===== src/rtl/count_slot_arbiter.sv =====
// Round-robin owner of a shared up-counter: grants timed slots of per-requester length,
// pulses done on completion or abort when the owner drops its request mid-slot.
module count_slot_arbiter #(
   parameter int unsigned NREQ = 4,
   parameter int unsigned CW   = 3
) (
   input  logic                 clock,
   input  logic                 reset,
   input  logic [NREQ-1:0]      req,
   input  logic [NREQ*CW-1:0]   len,
   output logic [NREQ-1:0]      grant,
   output logic [NREQ-1:0]      done,
   output logic                 abort,
   output logic                 busy,
   output logic [CW-1:0]        state,
   output logic                 phase
);

   localparam int unsigned PW = (NREQ > 1) ? $clog2(NREQ) : 1;

   typedef enum logic [1:0] {StIdle, StRun, StDone} fsm_e;

   fsm_e            fsm_q, fsm_d;
   logic [PW-1:0]   ptr_q, ptr_d;
   logic [CW-1:0]   len_q, len_d;
   logic [CW-1:0]   cnt_q, cnt_d;
   logic [NREQ-1:0] grant_q, grant_d;
   logic [NREQ-1:0] done_q, done_d;
   logic            abort_q, abort_d;
   logic            busy_q, busy_d;
   logic            phase_q, phase_d;

   logic            win_vld;
   logic [PW-1:0]   win_idx;
   logic [PW-1:0]   scan_idx;
   logic            owner_req;
   logic            terminal;

   assign owner_req = req[ptr_q];
   assign terminal  = (cnt_q == len_q);

   // Round-robin scan starting just above the last owner, wrapping.
   always_comb begin
      win_vld  = 1'b0;
      win_idx  = '0;
      scan_idx = '0;
      for (int unsigned i = 1; i <= NREQ; i++) begin
         scan_idx = PW'((32'(ptr_q) + i) % NREQ);
         if (!win_vld && req[scan_idx]) begin
            win_vld = 1'b1;
            win_idx = scan_idx;
         end
      end
   end

   always_ff @(posedge clock) begin
      if (reset) begin
         fsm_q   <= StIdle;
         ptr_q   <= PW'(NREQ - 1);
         len_q   <= '0;
         cnt_q   <= '0;
         grant_q <= '0;
         done_q  <= '0;
         abort_q <= 1'b0;
         busy_q  <= 1'b0;
         phase_q <= 1'b0;
      end else begin
         fsm_q   <= fsm_d;
         ptr_q   <= ptr_d;
         len_q   <= len_d;
         cnt_q   <= cnt_d;
         grant_q <= grant_d;
         done_q  <= done_d;
         abort_q <= abort_d;
         busy_q  <= busy_d;
         phase_q <= phase_d;
      end
   end

   always_comb begin
      fsm_d = fsm_q;
      case (fsm_q)
         StIdle: if (win_vld) fsm_d = StRun;
         StRun: begin
            // Abort outranks terminal count.
            if (!owner_req)    fsm_d = StIdle;
            else if (terminal) fsm_d = StDone;
         end
         StDone:  fsm_d = StIdle;
         default: fsm_d = StIdle;
      endcase
   end

   always_comb begin
      ptr_d   = ptr_q;
      len_d   = len_q;
      cnt_d   = cnt_q;
      grant_d = grant_q;
      done_d  = '0;
      abort_d = 1'b0;
      phase_d = phase_q;
      case (fsm_q)
         StIdle: begin
            if (win_vld) begin
               ptr_d   = win_idx;
               grant_d = NREQ'(1) << win_idx;
               cnt_d   = '0;
               for (int unsigned i = 0; i < NREQ; i++) begin
                  if (win_idx == PW'(i)) len_d = len[i*CW +: CW];
               end
            end
         end
         StRun: begin
            if (!owner_req) begin
               grant_d = '0;
               cnt_d   = '0;
               abort_d = 1'b1;
            end else if (terminal) begin
               cnt_d   = '0;
               done_d  = grant_q;
               phase_d = ~phase_q;
            end else begin
               cnt_d = cnt_q + CW'(1);
            end
         end
         StDone:  grant_d = '0;
         default: grant_d = '0;
      endcase
      busy_d = (fsm_d != StIdle);
   end

   assign grant = grant_q;
   assign done  = done_q;
   assign abort = abort_q;
   assign busy  = busy_q;
   assign state = cnt_q;
   assign phase = phase_q;

endmodule


===== config.mk =====
export PLATFORM = ihp-sg13g2
export DESIGN_NAME = count_slot_arbiter
export DESIGN_NICKNAME = d
export VERILOG_FILES = /design/src/rtl/count_slot_arbiter.sv
export SDC_FILE = /design/constraint.sdc
export NUM_CORES = 1
export LEC_CHECK = 0
export BUFFER_PORTS_ARGS = -buffer_cell sg13g2_buf_2
export CORE_AREA = 18 18 81 84
export DETAILED_ROUTE_END_ITERATION = 12
export DIE_AREA = 0 0 99 102
export PLACE_DENSITY = 0.83
export SETUP_SLACK_MARGIN = 0.1
export SYNTH_ARGS = -nofsm -noshare
export SYNTH_HDL_FRONTEND = slang
export SYNTH_SLANG_ARGS = --single-unit

===== constraint.sdc =====
create_clock -name clock -period 1.7 [get_ports clock]
set_input_delay 0.17 -clock clock [delete_from_list [all_inputs] [get_ports clock]]
set_output_delay 0.17 -clock clock [all_outputs]
set_load 0.01 [all_outputs]

===== ihp-sg13g2_excerpts/config.mk =====
# From ihp-sg13g2/config.mk (excerpt)
# The design's config.mk overrides what is set with ?=.
export DONT_USE_CELLS += \
sg13g2_lgcp_1 \
sg13g2_sighold \
sg13g2_slgcp_1 \
sg13g2_dfrbp_2
export IO_PLACER_V ?= Metal2
export IO_PLACER_H ?= Metal3
export MIN_ROUTING_LAYER    ?= Metal2
export MAX_ROUTING_LAYER    ?= Metal5

===== ihp-sg13g2_excerpts/tech.lef =====
# From ihp-sg13g2/lef/sg13g2_tech.lef (excerpt)
LAYER Metal1
  TYPE ROUTING ;
  DIRECTION HORIZONTAL ;
  PITCH 0.42 ;
  WIDTH 0.16 ;
END Metal1
LAYER Metal2
  TYPE ROUTING ;
  DIRECTION VERTICAL ;
  PITCH 0.48 ;
  WIDTH 0.20 ;
END Metal2
LAYER Metal3
  TYPE ROUTING ;
  DIRECTION HORIZONTAL ;
  PITCH 0.42 ;
  WIDTH 0.20 ;
END Metal3
LAYER Metal4
  TYPE ROUTING ;
  DIRECTION VERTICAL ;
  PITCH 0.48 ;
  WIDTH 0.20 ;
END Metal4
LAYER Metal5
  TYPE ROUTING ;
  DIRECTION HORIZONTAL ;
  PITCH 0.42 ;
  WIDTH 0.20 ;
END Metal5
# From ihp-sg13g2/lef/sg13g2_stdcell.lef (excerpt)
SITE CoreSite
  CLASS CORE ;
  SIZE 0.48 BY 3.78 ;
END CoreSite

===== ihp-sg13g2_excerpts/setRC.tcl =====
# From ihp-sg13g2/setRC.tcl (excerpt)
# kohm/um and pF/um, for estimates until the routed wires are extracted.
set_layer_rc -layer Metal2 -resistance 2.53519E-03 -capacitance 1.69121E-04
set_layer_rc -layer Metal3 -resistance 1.54329E-03 -capacitance 1.82832E-04
set_layer_rc -layer Metal4 -resistance 6.31424E-04 -capacitance 1.66454E-04
set_layer_rc -layer Metal5 -resistance 6.84051E-04 -capacitance 8.57431E-05
set_wire_rc -signal -resistance 2.07259E-03 -capacitance 1.73072E-04
set_wire_rc -clock -resistance 2.48603E-03 -capacitance 1.44812E-04

===== ihp-sg13g2_excerpts/cells.lib =====
/* Parts of the Liberty data used for synthesis and timing (excerpt, values as in the source).
   Cells: for some kinds of gate, the type with the most total area after synthesis of the first
   run. It also covers part of the worst setup path after synthesis of the first run. Delay tables
   are given for some arcs of that path. Where several tables fit an arc's edges, the slowest sets
   its delay; tables that set no delay on this path are left out. Further tables are examples, with
   their first few index points only. Everything else is left out. */
/* ihp-sg13g2/lib/sg13g2_stdcell_typ_1p20V_25C.lib */
library (sg13g2_stdcell_typ_1p20V_25C) {
  delay_model : table_lookup;
  capacitive_load_unit (1,pf);
  leakage_power_unit : "1pW";
  time_unit : "1ns";
  voltage_unit : "1V";
  nom_temperature : 25;
  nom_voltage : 1.2;
  operating_conditions (sg13g2_stdcell_typ_1p20V_25C) {
    process : 1;
    temperature : 25;
    voltage : 1.2;
  }
  power_lut_template (POWER_7x7ds1) {
    variable_1 : input_transition_time;
    variable_2 : total_output_net_capacitance;
  }
  lu_table_template (TIMING_DELAY_7x7ds1) {
    variable_1 : input_net_transition;
    variable_2 : total_output_net_capacitance;
  }
  power_lut_template (passive_POWER_7x1ds1) {
    variable_1 : input_transition_time;
  }
  cell (sg13g2_a21oi_1) {
    area : 9.072;
    cell_leakage_power : 114.477;
    pin (Y) {
      direction : "output";
      function : "!((A1*A2)+B1)";
      max_capacitance : 0.3;
      timing () {
        related_pin : "A2";
        timing_sense : negative_unate;
        timing_type : combinational;
        cell_rise (TIMING_DELAY_7x7ds1) {
          index_1 ("0.0186, 0.0966, 0.174, 0.3294, 0.6408, 1.263, 2.5074");
          index_2 ("0.001, 0.0234, 0.039, 0.0648, 0.108, 0.18, 0.3");
          values ( \
            "0.0549455, 0.186451, 0.276798, 0.42621, 0.675843, 1.09195, 1.7847", \
            "0.0831245, 0.219637, 0.310125, 0.459486, 0.709508, 1.12567, 1.81979", \
            "0.100136, 0.247476, 0.338835, 0.488364, 0.738427, 1.15533, 1.84734", \
            "0.12236, 0.296557, 0.393826, 0.546295, 0.796906, 1.21322, 1.90683", \
            "0.149599, 0.375366, 0.487611, 0.654506, 0.914106, 1.33362, 2.02739", \
            "0.180584, 0.486707, 0.627909, 0.826543, 1.11728, 1.56075, 2.26428", \
            "0.221985, 0.635455, 0.826465, 1.08257, 1.43728, 1.94731, 2.70578" \
          );
        }
      }
    }
    pin (A1) {
      direction : "input";
      capacitance : 0.00301392;
      rise_capacitance : 0.00298592;
      fall_capacitance : 0.00304192;
    }
    pin (A2) {
      direction : "input";
      capacitance : 0.00304949;
      rise_capacitance : 0.00309582;
      fall_capacitance : 0.00300316;
    }
    pin (B1) {
      direction : "input";
      capacitance : 0.00287829;
      rise_capacitance : 0.0029488;
      fall_capacitance : 0.00280779;
    }
  }
  cell (sg13g2_dfrbpq_1) {
    area : 48.9888;
    cell_leakage_power : 510.516;
    pin (Q) {
      direction : "output";
      function : "IQ";
      max_capacitance : 0.3;
    }
    pin (CLK) {
      direction : "input";
      capacitance : 0.00276968;
      rise_capacitance : 0.00296935;
      fall_capacitance : 0.00253673;
      internal_power () {
        rise_power (passive_POWER_7x1ds1) {
          index_1 ("0.0186, 0.0966");
          values ( \
            "0.0110468, 0.0106605" \
          );
        }
      }
    }
    pin (D) {
      direction : "input";
      capacitance : 0.00141962;
      rise_capacitance : 0.00140953;
      fall_capacitance : 0.00142972;
    }
    pin (RESET_B) {
      direction : "input";
      capacitance : 0.00508666;
      rise_capacitance : 0.00509659;
      fall_capacitance : 0.00507838;
    }
    ff (IQ,IQN) {
      clear : "RESET_B'";
      clocked_on : "CLK";
      next_state : "D";
    }
  }
  cell (sg13g2_mux4_1) {
    area : 38.1024;
    cell_leakage_power : 464.975;
    pin (X) {
      direction : "output";
      function : "(A0*(!S0*!S1))+(A1*(S0*!S1))+(A2*(!S0*S1))+(A3*(S0*S1))";
      max_capacitance : 0.3;
      timing () {
        related_pin : "S0";
        timing_sense : negative_unate;
        timing_type : combinational;
        when : "(A2 * !A3 * S1)";
        cell_fall (TIMING_DELAY_7x7ds1) {
          index_1 ("0.0186, 0.0966, 0.174, 0.3294, 0.6408, 1.263, 2.5074");
          index_2 ("0.001, 0.0234, 0.039, 0.0648, 0.108, 0.18, 0.3");
          values ( \
            "0.194835, 0.275779, 0.316005, 0.376246, 0.473544, 0.633285, 0.898353", \
            "0.234428, 0.315231, 0.355565, 0.416041, 0.513167, 0.672991, 0.938279", \
            "0.259685, 0.3404, 0.380296, 0.440952, 0.538142, 0.697789, 0.963171", \
            "0.296848, 0.377372, 0.417106, 0.477745, 0.574825, 0.734406, 0.999884", \
            "0.352369, 0.433161, 0.472763, 0.533236, 0.630368, 0.789764, 1.05485", \
            "0.432988, 0.514317, 0.554269, 0.61458, 0.711835, 0.871289, 1.13639", \
            "0.545097, 0.628162, 0.66899, 0.729649, 0.827378, 0.987331, 1.25271" \
          );
        }
      }
    }
    pin (A0) {
      direction : "input";
      capacitance : 0.0027824;
      rise_capacitance : 0.00282588;
      fall_capacitance : 0.00273892;
    }
    pin (A1) {
      direction : "input";
      capacitance : 0.00275974;
      rise_capacitance : 0.00280055;
      fall_capacitance : 0.00271894;
    }
    pin (A2) {
      direction : "input";
      capacitance : 0.00278105;
      rise_capacitance : 0.0028228;
      fall_capacitance : 0.0027393;
    }
    pin (A3) {
      direction : "input";
      capacitance : 0.00284281;
      rise_capacitance : 0.00288339;
      fall_capacitance : 0.00280222;
    }
    pin (S0) {
      direction : "input";
      capacitance : 0.00824878;
      rise_capacitance : 0.00983066;
      fall_capacitance : 0.0066669;
    }
    pin (S1) {
      direction : "input";
      capacitance : 0.00501805;
      rise_capacitance : 0.0050733;
      fall_capacitance : 0.0049628;
    }
  }
  cell (sg13g2_nor3_1) {
    area : 9.072;
    cell_leakage_power : 95.0841;
    pin (Y) {
      direction : "output";
      function : "!(A+B+C)";
      max_capacitance : 0.3;
    }
    pin (A) {
      direction : "input";
      capacitance : 0.00301098;
      rise_capacitance : 0.00297013;
      fall_capacitance : 0.00305182;
    }
    pin (B) {
      direction : "input";
      capacitance : 0.00302226;
      rise_capacitance : 0.00301265;
      fall_capacitance : 0.00303188;
    }
    pin (C) {
      direction : "input";
      capacitance : 0.00289876;
      rise_capacitance : 0.00297618;
      fall_capacitance : 0.00282134;
    }
  }
  cell (sg13g2_o21ai_1) {
    area : 9.072;
    cell_leakage_power : 126.64;
    pin (Y) {
      direction : "output";
      function : "!((A1+A2)*B1)";
      max_capacitance : 0.3;
      internal_power () {
        related_pin : "B1";
        rise_power (POWER_7x7ds1) {
          index_1 ("0.0186, 0.0966, 0.174");
          index_2 ("0.001, 0.0234");
          values ( \
            "0.00172614, 0.00224959", \
            "0.00156982, 0.00200902", \
            "0.00172095, 0.00186158" \
          );
        }
      }
    }
    pin (A1) {
      direction : "input";
      capacitance : 0.00337155;
      rise_capacitance : 0.00346418;
      fall_capacitance : 0.00327892;
    }
    pin (A2) {
      direction : "input";
      capacitance : 0.0033406;
      rise_capacitance : 0.00352754;
      fall_capacitance : 0.00315366;
    }
    pin (B1) {
      direction : "input";
      capacitance : 0.00320963;
      rise_capacitance : 0.00329962;
      fall_capacitance : 0.00311964;
    }
  }
}

# --- Yosys cells after proc, flatten, opt, wreduce, memory -nomap -nowiden ---
# Cells that the tools add are included.
totals:
  register_bits: 21
  inputBits: 18
  output_inout_bits: 14
  wordCells: 83
op_classes:
  n_addsub: 5
  magnitude_cmp: 5
  n_eq_ne: 7
  n_shift: 1
  n_mux: 34
  n_bitwise: 4
  n_reduce_logical: 18
op_table:
  columns: ["operator", "n"]
  rows:
  - ["$mux W3", 7]
  - ["$lt A2 B3 Y1 const B", 5]
  - ["$mux W2", 7]
  - ["$bmux W1 S2", 5]
  - ["$mux W1", 10]
  - ["$mux W4", 2]
  - ["$pmux W4 S2", 1]
  - ["$pmux W3 S2", 1]
  - ["$reduce_and A2 Y1", 3]
  - ["$reduce_and A3 Y1", 2]
  - ["$add A2 B1 Y2 const B", 2]
  - ["$add A2 B2 Y2 const B", 2]
  - ["$eq A2 B1 Y1 const B", 2]
  - ["$eq A2 B2 Y1 const B", 2]
  - ["$logic_not A2 Y1", 2]
  - ["$ne A2 B2 Y1 const B", 2]
  - ["$not A1 Y1", 4]
  - ["$pmux W2 S2", 1]
  - ["$reduce_bool A2 Y1", 2]
  - ["$reduce_bool A4 Y1", 1]
  - ["$reduce_or A4 Y1", 1]
  - ["$shl A1 B2 Y4 const A", 1]
  - ["$add A3 B1 Y3 const B", 1]
  - ["$eq A3 B3 Y1", 1]
  - ["other kinds (3)", 7]

# --- Depth between registers and ports, before layout ---
# Gate-level depths: netlist of the first run.
depth:
  ltp_word: 18
  mapped_depth: 5
  depth_no_buf: 5

# --- Least setup slack after synthesis of the first run ---
# Ideal clock, no wire load.
synth_path:
  path_kind: "reg-to-reg"
  startpoint: "reg ptr_q[1]"
  endpoint: "reg len_q[2]"
  setup_ps: 124
  arrival_ps: 866
  path_slack_ps: 710
  path_stages_with_launch: 6
  n_path_buf: 0
  synth_period_minus_slack_ps: 990
  cell_sequence: "dfrbpq_1 -> inv_1 -> a21o_1 -> nor2_2 -> mux4_1 -> a21oi_1"
synth_via:
  elab_chain_cells: 17
  elab_cells_between_ends: 35
  classes_between: "add/sub: 4; eq/ne: 3; mux: 19; reduce/logical: 9"
synth_lines:
  columns: ["element", "line", "rtl"]
  rows:
  - ["start, declared", "24", "logic [PW-1:0] ptr_q, ptr_d;"]
  - ["start signal, assigned", "59", "ptr_q <= PW'(NREQ - 1);"]
  - ["start signal, assigned", "69", "ptr_q <= ptr_d;"]
  - ["$add A2 B1 Y2", "48", "scan_idx = PW'((32'(ptr_q) + i) % NREQ);"]
  - ["$bmux W1 S2", "49", "if (!win_vld && req[scan_idx]) begin"]
  - ["$mux W1 (not written as such)", "49", null]
  - ["$mux W1", "49", null]
  - ["$logic_not A1 Y1", "49", null]
  - ["$logic_and A1 B1 Y1", "49", null]
  - ["$mux W1", "49", null]
  - ["$logic_not A1 Y1", "49", null]
  - ["$logic_and A1 B1 Y1", "49", null]
  - ["$mux W1", "49", null]
  - ["$logic_not A1 Y1", "49", null]
  - ["$logic_and A1 B1 Y1", "49", null]
  - ["$mux W2", "49", null]
  - ["$eq A2 B1 Y1", "109", "if (win_idx == PW'(i)) len_d = len[i*CW +: CW];"]
  - ["$mux W3 (3 in a row)", "109", null]
  - ["end signal, assigned", "70", "len_q <= len_d;"]
  - ["end, declared", "25", "logic [CW-1:0] len_q, len_d;"]
# Several ways; a longest one is shown, not always the timed one. The select of a mux whose other input is x is not followed.
# A chain may end at the register's enable or synchronous reset.

# --- Final worst setup path of the first run ---
# Same ends and word-level chain as after synthesis.

# --- The excerpt's cells in the synthesized netlist of the first run ---
synth_cell_usage:
  columns: ["cell_type", "n", "area_um2"]
  rows:
  - ["dfrbpq_1", 21, 1028.8]
  - ["o21ai_1", 12, 108.9]
  - ["nor3_1", 11, 99.8]
  - ["a21oi_1", 10, 90.7]
  - ["mux4_1", 2, 76.2]
  - ["types not in the excerpt (24)", 76, 740.3]
  - ["all cells", 132, 2144.6]

# --- Slew, load and delay along the worst setup path after synthesis of the first run ---
# Ideal clock, no wire load.
synth_path_start:
  path_kind: "reg-to-reg"
  launch_clk_at_ns: 0.0000
synth_arcs:
  columns: ["cell_type", "pins", "edges", "in_slew_ns", "load_pF", "cell_delay_ns"]
  rows:
  - ["dfrbpq_1", "CLK -> Q", "rise -> rise", 0.0000, 0.0211, 0.2059]
  - ["inv_1", "A -> Y", "rise -> fall", 0.0945, 0.0140, 0.0840]
  - ["a21o_1", "A1 -> X", "fall -> fall", 0.0617, 0.0149, 0.1482]
  - ["nor2_2", "A -> Y", "fall -> rise", 0.0618, 0.0216, 0.1174]
  - ["mux4_1", "S0 -> X", "rise -> fall", 0.1092, 0.0030, 0.2458]
  - ["a21oi_1", "A2 -> Y", "fall -> rise", 0.0396, 0.0014, 0.0650]
synth_path_end:
  arrival_ns: 0.8663
  required_ns: 1.5761
  path_slack_ns: 0.7098

==> summary.txt, run 1 <==
status: complete, no violations
via count: 1091
postcts setup bufs: 0
global-route wire length before repair: 6.48 mm
vias in the first global route: 1078
CP max stage delay: 0.26 ns
Ys Warns: 1
final RePlAce weighted congestion: 0.553
drt initial violations: 106
Crit path buffers/inverters: 1
Slowest cell on crit path: dfrbpq_1
Internal Power: 0.000883 W
Cell variety after synth: 29
dominant cell type by area after synthesis: dfrbpq_1
width of the die: 99 µm
final WL: 4.03 mm
number of max-cap violations: 0
CP Max Fanout: 5
Avg WL per Cell: 21.1 µm
Hold/Removal Path Class: primary input to register
clock latency on the worst-skew pair: 0.20 ns
crit path kind: register to register
Worst path top cell family by delay: flip-flops
Antenna Nets Post-Route: 0
clk sinks: 21
Pleak: 94.0 nW
Layout Skew: 0.00704 ns
port bufs: 31
unrepaired setup endpoints after global routing: false
Tmin final: 1.16 ns
# diodes: 0
Yosys reg bits: 21
nets@finish: 208
total grt overflow: 0
Post-Syn Instances: 132
setup violators final: 0
final slew viol count: 0
Min Hold Slack: 0.147 ns
H-tree levels: 2
combinational share of power: 0.190
area share of the largest cell type after synthesis: 0.480
Slew @ Worst Pin: 0.309 ns
Final Hold Fails: 0
root buf cell: buf_2
io pins: 32
Worst-path clk slew: 0.07 ns
max-fanout violation count: 0
WL Metal4: 105 µm
critical path arrival: 1.24 ns
sequential share of the synthesized area: 0.480
Die Y: 102 µm
Initial Utilization: 0.535
CP Capture Type: register
maximum vdd ir drop: 1860 µV
Mean Syn Cell Area: 16.2 µm²
PwrDens: 430 nW/µm²
Reg2Reg Setup Slack: 0.54 ns
post_cts resized: 0
DR DRC count: 0
RR Startpoint: ptr_q[1]$_SDFFE_PP1P_
highest metal used: Metal4
Global Route Usage Sum: 0.0590
Tcrit/Tclk final: 0.682
area grow syn2layout: 22.8%
Max Freq: 863 MHz
Psw: 0.000250 W
Area after DPL: 2570 µm²
routed wl Metal3: 1.67 mm
largest cells by area after synthesis: dfrbpq_1 (48%), o21ai_1 (5.1%), nor3_1 (4.7%)
CTS buffer count: 5
clock buffer depth: 2
Hold Buf Count CTS: 0
WP data required: 1.78 ns
Rows: 17
largest net degree at the start of global routing: 9
initial antenna violation count: 0
Finished Layout Cells: 191
DP Cell Count: 183
Hold Path Origin: reset
power share of the sequential group: 0.659
TNS Setup: 0 ns
Startpoint Class: register
Setup crit start: ptr_q[1]$_SDFFE_PP1P_
Clock Power Share: 0.151
TAP cells: 0
DP Wirelength: 3.30 mm
die area: 10100 µm²
Pre-Repair DR Iteration Count: 4
CORE AREA: 4010 µm²
synthesized cell area: 2140 µm²
via/cell ratio: 5.71
CTS tree: done
crit-path cells: inv_1 > a21o_1 > nor2_2 > mux4_1 > a21oi_1
design area: 2630 µm²
Metal2 WL: 2.26 mm
layout cell share with drive strength beyond 1: 0.246
relative slew slack: 0.877
Sw Ratio: 0.220
synthesized netlist by cell type, drive strengths merged:
master	instances
tiehi	1
nand4	1
or4	2
buf	1
nor2b	5
nand3	6
xor2	4
or2	3
nor4	2
a21oi	10
and3	3
or3	2
a21o	3
o21ai	12
nand2	7
inv	12
nor3	12
a221oi	2
dfrbpq	21
nor2	13
mux4	2
nand2b	5
and2	1
nand3b	2
metal layers:
metal,vias up,global-route usage
Metal5,-,0
Metal2,480,0.159
Metal3,38,0.0844
Metal1,573,-
Metal4,0,0
cells in the final DEF (no fill, tap or decap), types with 4 or more instances in the layout:
cell type / n
buf_2: 36
dfrbpq_1: 21
tiehi: 21
inv_1: 15
o21ai_1: 12
nor3_1: 11
nor2_1: 11
a21oi_1: 10
nand2_1: 7
nand3_1: 6
nand2b_1: 5
nor2b_1: 4
xor2_1: 4
logic make-up after synthesis:
family,after synthesis,share of synthesized area
compound gates,27,0.124
xor+xnor,4,0.0271
simple gates,64,0.296
other cells,1,0.00338
mux,2,0.0355
flops,21,0.480
buf+inv,13,0.0338
power by group through the flow:
stage               logic, W  clock network (W)  registers, W
CTS                 0.000214           0.000180      0.000746
global route        0.000238           0.000199      0.000749
finish              0.000215           0.000171      0.000746
floorplan           0.000146                  0      0.000758
global placement    0.000207                  0      0.000758
detailed placement  0.000213                  0      0.000758
per-stage QoR:
step                utilization  total power [W]  setup slack, ns
floorplan                     -         0.000903            0.710
global placement          0.641         0.000965            0.581
detailed placement        0.641         0.000971            0.558
CTS                       0.657          0.00114            0.535
global route              0.657          0.00119            0.468
finish                    0.657          0.00113            0.541
path summary, 6_finish.rpt:
check        cells after the start                    end
min                              2  state[0]$_SDFFE_PP0P_
min reg2reg                      1     done[1]$_SDFF_PP0_
max reg2reg                      5  len_q[2]$_SDFFE_PP0P_
max                              5  len_q[2]$_SDFFE_PP0P_
cell type report:
type	instances	area, µm²
multi-input combinational	97	1040
timing repair buffer	32	288
clock buffer	5	45.4
tie	21	152
clock inverter	3	16.3
fill	229	1380
sequential	21	1030
inverter	12	65.3
registers in the layout, indices dropped and copies added, names as in the netlist, 2 cells and up:
name   count
grant      4
state      3
len_q      3
fsm_q      2
done       4
ptr_q      2
(Power assumes the default switching activity.)
==> inputs of run 2 (changes only) <==
--- a/config.mk
+++ b/config.mk
@@ -6,10 +6,9 @@
 export NUM_CORES = 1
 export LEC_CHECK = 0
 export BUFFER_PORTS_ARGS = -buffer_cell sg13g2_buf_2
-export CORE_AREA = 18 18 81 84
+export CORE_UTILIZATION = 48
 export DETAILED_ROUTE_END_ITERATION = 12
-export DIE_AREA = 0 0 99 102
-export PLACE_DENSITY = 0.83
+export PLACE_DENSITY = 0.76
 export SETUP_SLACK_MARGIN = 0.1
 export SYNTH_ARGS = -nofsm -noshare
 export SYNTH_HDL_FRONTEND = slang
==> constraint.sdc (replaced) <==
create_clock -name clock -period 1 [get_ports clock]
set_input_delay 0.1 -clock clock [delete_from_list [all_inputs] [get_ports clock]]
set_output_delay 0.1 -clock clock [all_outputs]
set_load 0.01 [all_outputs]
==> summary.txt, run 2 (synthesis gave the netlist of run 1 again) <==
setup violators final: 1 (was 0)
CP Max Fanout: 5 (unchanged)
Min Hold Slack: 0.174 ns (was 0.147 ns)
port bufs: 31 (unchanged)
Tmin final: 1.02 ns (was 1.16 ns)
DP Cell Count: 194 (was 183)
TAP cells: 0 (unchanged)
Slowest cell on crit path: mux4_1 (was dfrbpq_1)
FF+latch area: 1040 µm² (was 1030 µm²)
CTS tree: done (unchanged)
Area after DPL: 2710 µm² (was 2570 µm²)
final RePlAce weighted congestion: 0.511 (was 0.553)
CP max stage delay: 0.26 ns (about the same)
width of the die: 102 µm (was 99 µm)
Power Total: 0.00203 W (was 0.00113 W)
worst setup margin: -0.0180 ns (was 0.541 ns)
Die Y: 102 µm (about the same)
design area: 2880 µm² (was 2630 µm²)
Final Hold Fails: 0 (unchanged)
total grt overflow: 0 (unchanged)
via/cell ratio: 5.18 (was 5.71)
# diodes: 0 (unchanged)
Pleak: 97.7 nW (was 94.0 nW)
Hold Buf Count CTS: 0 (unchanged)
H-tree levels: 2 (unchanged)
Multi-input gate area: 1110 µm² (was 1040 µm²)
max-fanout violation count: 0 (unchanged)
status: finished with violations (was complete, no violations)
maximum vdd ir drop: 4720 µV (was 1860 µV)
Layout Skew: 0.0107 ns (was 0.00704 ns)
WP data required: 1.08 ns (was 1.78 ns)
Startpoint Class: register (unchanged)
clk sinks: 21 (unchanged)
CP Capture Type: register (unchanged)
CTS buffer count: 5 (unchanged)
global-route wire length before repair: 7.01 mm (was 6.48 mm)
Slew @ Worst Pin: 0.259 ns (was 0.309 ns)
Worst-path clk slew: 0.07 ns (about the same)
Initial Utilization: 0.504 (was 0.535)
clock buffer depth: 2 (unchanged)
initial antenna violation count: 0 (unchanged)
Hold/Removal Path Class: primary input to register (unchanged)
crit-path cells: inv_2 > a21o_2 > nor2_2 > mux4_1 > a21oi_2 (was inv_1 > a21o_1 > nor2_2 > mux4_1 > a21oi_1)
via count: 1082 (was 1091)
most frequent cells in the layout: buf_2 (43), tiehi (21), dfrbpq_1 (15), inv_1 (14), o21ai_1 (12) (was buf_2 (36), dfrbpq_1 (21), tiehi (21), inv_1 (15), o21ai_1 (12))
vias in the first global route: 1116 (was 1078)
root buf cell: buf_2 (unchanged)
crit path kind: register to register (unchanged)
Tcrit/Tclk final: 1.02 (was 0.682)
Pre-Repair DR Iteration Count: 4 (unchanged)
Avg WL per Cell: 21.2 µm (was 21.1 µm)
number of max-cap violations: 0 (unchanged)
Fill cells: 231 (was 229)
most common cell after layout, fill and taps aside: buf_2 (unchanged)
Rows: 17 (unchanged)
PwrDens: 706 nW/µm² (was 430 nW/µm²)
DR DRC count: 0 (unchanged)
area grow syn2layout: 34.3% (was 22.8%)
TNS Setup: -0.0180 ns (was 0 ns)
drt initial violations: 42 (was 106)
DP Wirelength: 3.52 mm (was 3.30 mm)
Max Freq: 982 MHz (was 863 MHz)
unrepaired setup endpoints after global routing: true (was false)
largest net degree at the start of global routing: 9 (unchanged)
relative slew slack: 0.897 (was 0.877)
die area: 10400 µm² (was 10100 µm²)
nets@finish: 226 (was 208)
layout cell share with drive strength beyond 1: 0.364 (was 0.246)
CORE AREA: 4260 µm² (was 4010 µm²)
violated checks: negative setup slack
Antenna Nets Post-Route: 0 (unchanged)
Global Route Usage Sum: 0.0616 (was 0.0590)
io pins: 32 (unchanged)
final WL: 4.42 mm (was 4.03 mm)
critical path arrival: 1.09 ns (was 1.24 ns)
final slew viol count: 0 (unchanged)
Finished Layout Cells: 209 (was 191)
clock latency on the worst-skew pair: 0.19 ns (was 0.20 ns)
-- run 2: what timing repair did --
item / in CTS / in global routing
gates resized for setup: 9 / 4
pin swaps: 14 / 9
setup buffers: 7 / 0
setup endpoints to repair: 18 / 20
-- run 2: where the power goes --
part           total [W]  switching, W  internal [W]
clock           0.000292      0.000182      0.000109
combinational   0.000472      0.000245      0.000227
sequential       0.00127     0.0000360       0.00123
-- run 2: metrics by stage --
step / utilization / setup WS [ns]
after global routing: 0.676 / -0.0875
after global placement: 0.636 / 0.0140
final: 0.676 / -0.0180
after CTS: 0.673 / -0.00899
after floorplan: - / 0.0302
after detailed placement: 0.636 / -0.0473
-- run 2: final timing paths --
check / end / slack (ns) / cells past startpoint / start
max: len_q[2]$_SDFFE_PP0P_ / -0.02 / 5 / ptr_q[1]$_SDFFE_PP1P_
min: len_q[1]$_SDFFE_PP0P_ / 0.17 / 5 / len[1]
max reg2reg: len_q[2]$_SDFFE_PP0P_ / -0.02 / 5 / ptr_q[1]$_SDFFE_PP1P_
min reg2reg: done[1]$_SDFF_PP0_ / 0.31 / 1 / grant[1]$_SDFFE_PP0P_
-- run 2: metal layers --
metal | share of wire | track usage | wire (µm) | up-vias
Metal5 | 0.0052 | 0 | 23 | -
Metal4 | 0.044 | 0.00564 | 196 | 2
Metal3 | 0.36 | 0.0771 | 1590 | 25
Metal2 | 0.59 | 0.179 | 2610 | 442
Metal1 | - | - | - | 613
-- run 2: worst max-delay path: cells and delay by family (launching register included) --
family | cells | cell delay, ns
mux | 1 | 0.26
flops | 1 | 0.23
compound gates | 2 | 0.23
simple gates | 1 | 0.11
buf+inv | 1 | 0.07
-- run 2: cell type report --
type,count,area share
tie cells,21,0.0529
clock inverters,3,0.00567
repair buffers,50,0.156
clock buffers,5,0.0158
inverters,12,0.0233
flip-flops and latches,21,0.361
multi-input cells,97,0.386
==> inputs of run 3 (changes only) <==
--- a/config.mk
+++ b/config.mk
@@ -6,9 +6,11 @@
 export NUM_CORES = 1
 export LEC_CHECK = 0
 export BUFFER_PORTS_ARGS = -buffer_cell sg13g2_buf_2
-export CORE_UTILIZATION = 48
+export CORE_AREA = 18 18 81 84
+export CTS_BUF_LIST = sg13g2_buf_8
 export DETAILED_ROUTE_END_ITERATION = 12
-export PLACE_DENSITY = 0.76
+export DIE_AREA = 0 0 99 102
+export PLACE_DENSITY = 0.83
 export SETUP_SLACK_MARGIN = 0.1
 export SYNTH_ARGS = -nofsm -noshare
 export SYNTH_HDL_FRONTEND = slang
==> constraint.sdc (replaced) <==
create_clock -name clock -period 1.25 [get_ports clock]
set_input_delay 0.125 -clock clock [delete_from_list [all_inputs] [get_ports clock]]
set_output_delay 0.125 -clock clock [all_outputs]
set_load 0.01 [all_outputs]
==> summary.txt, run 3 (synthesis gave the netlist of run 1 again) <==
status: complete, no violations (was finished with violations)
via/cell ratio: 5.62 (was 5.18)
relative slew slack: 0.878 (was 0.897)
Hold/Removal Path Class: primary input to register (unchanged)
Metal2 WL: 2.38 mm (was 2.61 mm)
WP data required: 1.27 ns (was 1.08 ns)
critical path arrival: 1.11 ns (was 1.09 ns)
crit path kind: register to register (unchanged)
die area: 10100 µm² (was 10400 µm²)
clk sinks: 21 (unchanged)
max-fanout violation count: 0 (unchanged)
initial antenna violation count: 0 (unchanged)
H-tree levels: 2 (unchanged)
RR Startpoint: ptr_q[1]$_SDFFE_PP1P_ (unchanged)
vias in the first global route: 1109 (was 1116)
number of max-cap violations: 0 (unchanged)
Area after DPL: 2570 µm² (was 2710 µm²)
Pleak: 93.1 nW (was 97.7 nW)
CTS buffer count: 5 (unchanged)
Reg2Reg Setup Slack: 0.16 ns (was -0.02 ns)
CTS tree: done (unchanged)
CP max stage delay: 0.24 ns (was 0.26 ns)
capturing point of the worst reg2reg path: len_q[2]$_SDFFE_PP0P_ (unchanged)
WL Metal4: 84 µm (was 196 µm)
maximum vdd ir drop: 5520 µV (was 4720 µV)
total grt overflow: 0 (unchanged)
nets@finish: 212 (was 226)
unrepaired setup endpoints after global routing: true (unchanged)
Tcrit/Tclk final: 0.871 (was 1.02)
CORE AREA: 4010 µm² (was 4260 µm²)
area grow syn2layout: 28.5% (was 34.3%)
TAP cells: 0 (unchanged)
DR DRC count: 0 (unchanged)
Initial Utilization: 0.535 (was 0.504)
reg2reg path depth: 5 (unchanged)
most frequent cells in the layout: buf_2 (32), dfrbpq_1 (21), tiehi (21), inv_1 (15), o21ai_1 (12) (was buf_2 (43), tiehi (21), dfrbpq_1 (15), inv_1 (14), o21ai_1 (12))
Die Y: 102 µm (about the same)
width of the die: 99 µm (was 102 µm)
hold endpoint: state[1]$_SDFFE_PP0P_ (was len_q[1]$_SDFFE_PP0P_)
routed wl Metal3: 1.68 mm (was 1.59 mm)
Max Freq: 919 MHz (was 982 MHz)
port bufs: 31 (unchanged)
CP Max Fanout: 5 (unchanged)
Pre-Repair DR Iteration Count: 4 (unchanged)
layout cell share with drive strength beyond 1: 0.262 (was 0.364)
Min Hold Slack: 0.170 ns (was 0.174 ns)
Hold Path Origin: reset (was len[1])
pre-CTS setup slack: 0.127 ns (was -0.0473 ns)
global-route wire length before repair: 6.58 mm (was 7.01 mm)
# diodes: 0 (unchanged)
Hold Buf Count CTS: 0 (unchanged)
clock latency on the worst-skew pair: 0.14 ns (was 0.19 ns)
design area: 2760 µm² (was 2880 µm²)
Final Hold Fails: 0 (unchanged)
final RePlAce weighted congestion: 0.537 (was 0.511)
root buf cell: buf_8 (was buf_2)
Hold Crit Depth: 2 (was 5)
final slew viol count: 0 (unchanged)
Global Route Usage Sum: 0.0587 (was 0.0616)
io pins: 32 (unchanged)
Layout Skew: 0.00239 ns (was 0.0107 ns)
PwrDens: 655 nW/µm² (was 706 nW/µm²)
drt initial violations: 56 (was 42)
Antenna Nets Post-Route: 0 (unchanged)
most common cell after layout, fill and taps aside: buf_2 (unchanged)
Avg WL per Cell: 21.3 µm (was 21.2 µm)
worst setup margin: 0.162 ns (was -0.0180 ns)
Rows: 17 (unchanged)
final WL: 4.16 mm (was 4.42 mm)
setup violators final: 0 (was 1)
Tmin final: 1.09 ns (was 1.02 ns)
Worst-path clk slew: 0.03 ns (was 0.07 ns)
Crit path buffers/inverters: 1 (unchanged)
DP Wirelength: 3.27 mm (was 3.52 mm)
Startpoint Class: register (unchanged)
Slew @ Worst Pin: 0.307 ns (was 0.259 ns)
crit-path cells: inv_1 > a21o_1 > nor2_2 > mux4_1 > a21oi_1 (was inv_2 > a21o_2 > nor2_2 > mux4_1 > a21oi_2)
CP Capture Type: register (unchanged)
Slowest cell on crit path: dfrbpq_1 (was mux4_1)
largest net degree at the start of global routing: 9 (unchanged)
clock buffer depth: 2 (unchanged)
TNS Setup: 0 ns (was -0.0180 ns)
Worst path top cell family by delay: compound AO/OA/AOI/OAI gates (was multiplexers)
via count: 1095 (was 1082)
-- run 3: cell types whose count changed in the layout (fill, tap and decap cells not counted), moves of 2 or more --
cell,previous run,this run
nor3_1,7,10
buf_2,43,32
buf_8,1,5
dfrbpq_2,6,0
dfrbpq_1,15,21
nor2_2,4,2
nor3_2,5,2
a21oi_1,5,9
nor2_1,9,11
buf_1,11,3
a21oi_2,5,1
-- run 3: what timing repair did --
| action | CTS | global route |
|---|---|---|
| setup buffers | 0 | 4 |
| gates resized for setup | 0 | 2 |
| setup endpoints to repair | 0 | 10 |
-- run 3: area by class of cell --
| class | instances | area (µm²) |
|---|---|---|
| Fill cell | 204 | 1250 |
| Inverter | 12 | 65.3 |
| Sequential cell | 21 | 1030 |
| Multi-Input combinational cell | 97 | 1050 |
| Clock inverter | 3 | 16.3 |
| Tie cell | 21 | 152 |
| Clock buffer | 5 | 118 |
| Timing Repair Buffer | 36 | 327 |
-- run 3: report_power, final --
group	switching, W	internal, W	total [W]
combinational	0.000164	0.000143	0.000307
clock	0.000171	0.000302	0.000473
sequential	0.0000349	0.000991	0.00103
total	0.000370	0.00144	0.00181
-- run 3: worst max path at each step --
stage	from	to	slack, ns	depth (start not counted)
final	ptr_q[1]$_SDFFE_PP1P_	len_q[2]$_SDFFE_PP0P_	0.16	5
after global routing	ptr_q[1]$_SDFFE_PP1P_	state[1]$_SDFFE_PP0P_	0.05	5
after CTS	ptr_q[1]$_SDFFE_PP1P_	len_q[2]$_SDFFE_PP0P_	0.11	5
after detailed placement	ptr_q[1]$_SDFFE_PP1P_	len_q[2]$_SDFFE_PP0P_	0.13	5
after global placement	ptr_q[1]$_SDFFE_PP1P_	len_q[2]$_SDFFE_PP0P_	0.15	5
after floorplan	ptr_q[1]$_SDFFE_PP1P_	len_q[2]$_SDFFE_PP0P_	0.26	5
-- run 3: routing by layer --
layer / share of wire / vias to the layer above / track usage
Metal5: 0.0041 / - / 0
Metal1: - / 583 / -
Metal2: 0.57 / 488 / 0.155
Metal3: 0.40 / 22 / 0.0866
Metal4: 0.020 / 2 / 0
-- run 3: per-stage QoR --
step	util	total power [W]	instances
global placement	0.641	0.00131	183
global route	0.687	0.00189	195
CTS	0.675	0.00180	191
floorplan	-	0.00123	152
detailed placement	0.641	0.00132	183
finish	0.687	0.00181	195
-- run 3: worst reg2reg max path, delay by kind of cell (launching register included) --
family / cells / stage delay (ns)
buf+inv: 1 / 0.14
flops: 1 / 0.24
mux: 1 / 0.24
simple gates: 1 / 0.10
compound gates: 2 / 0.26
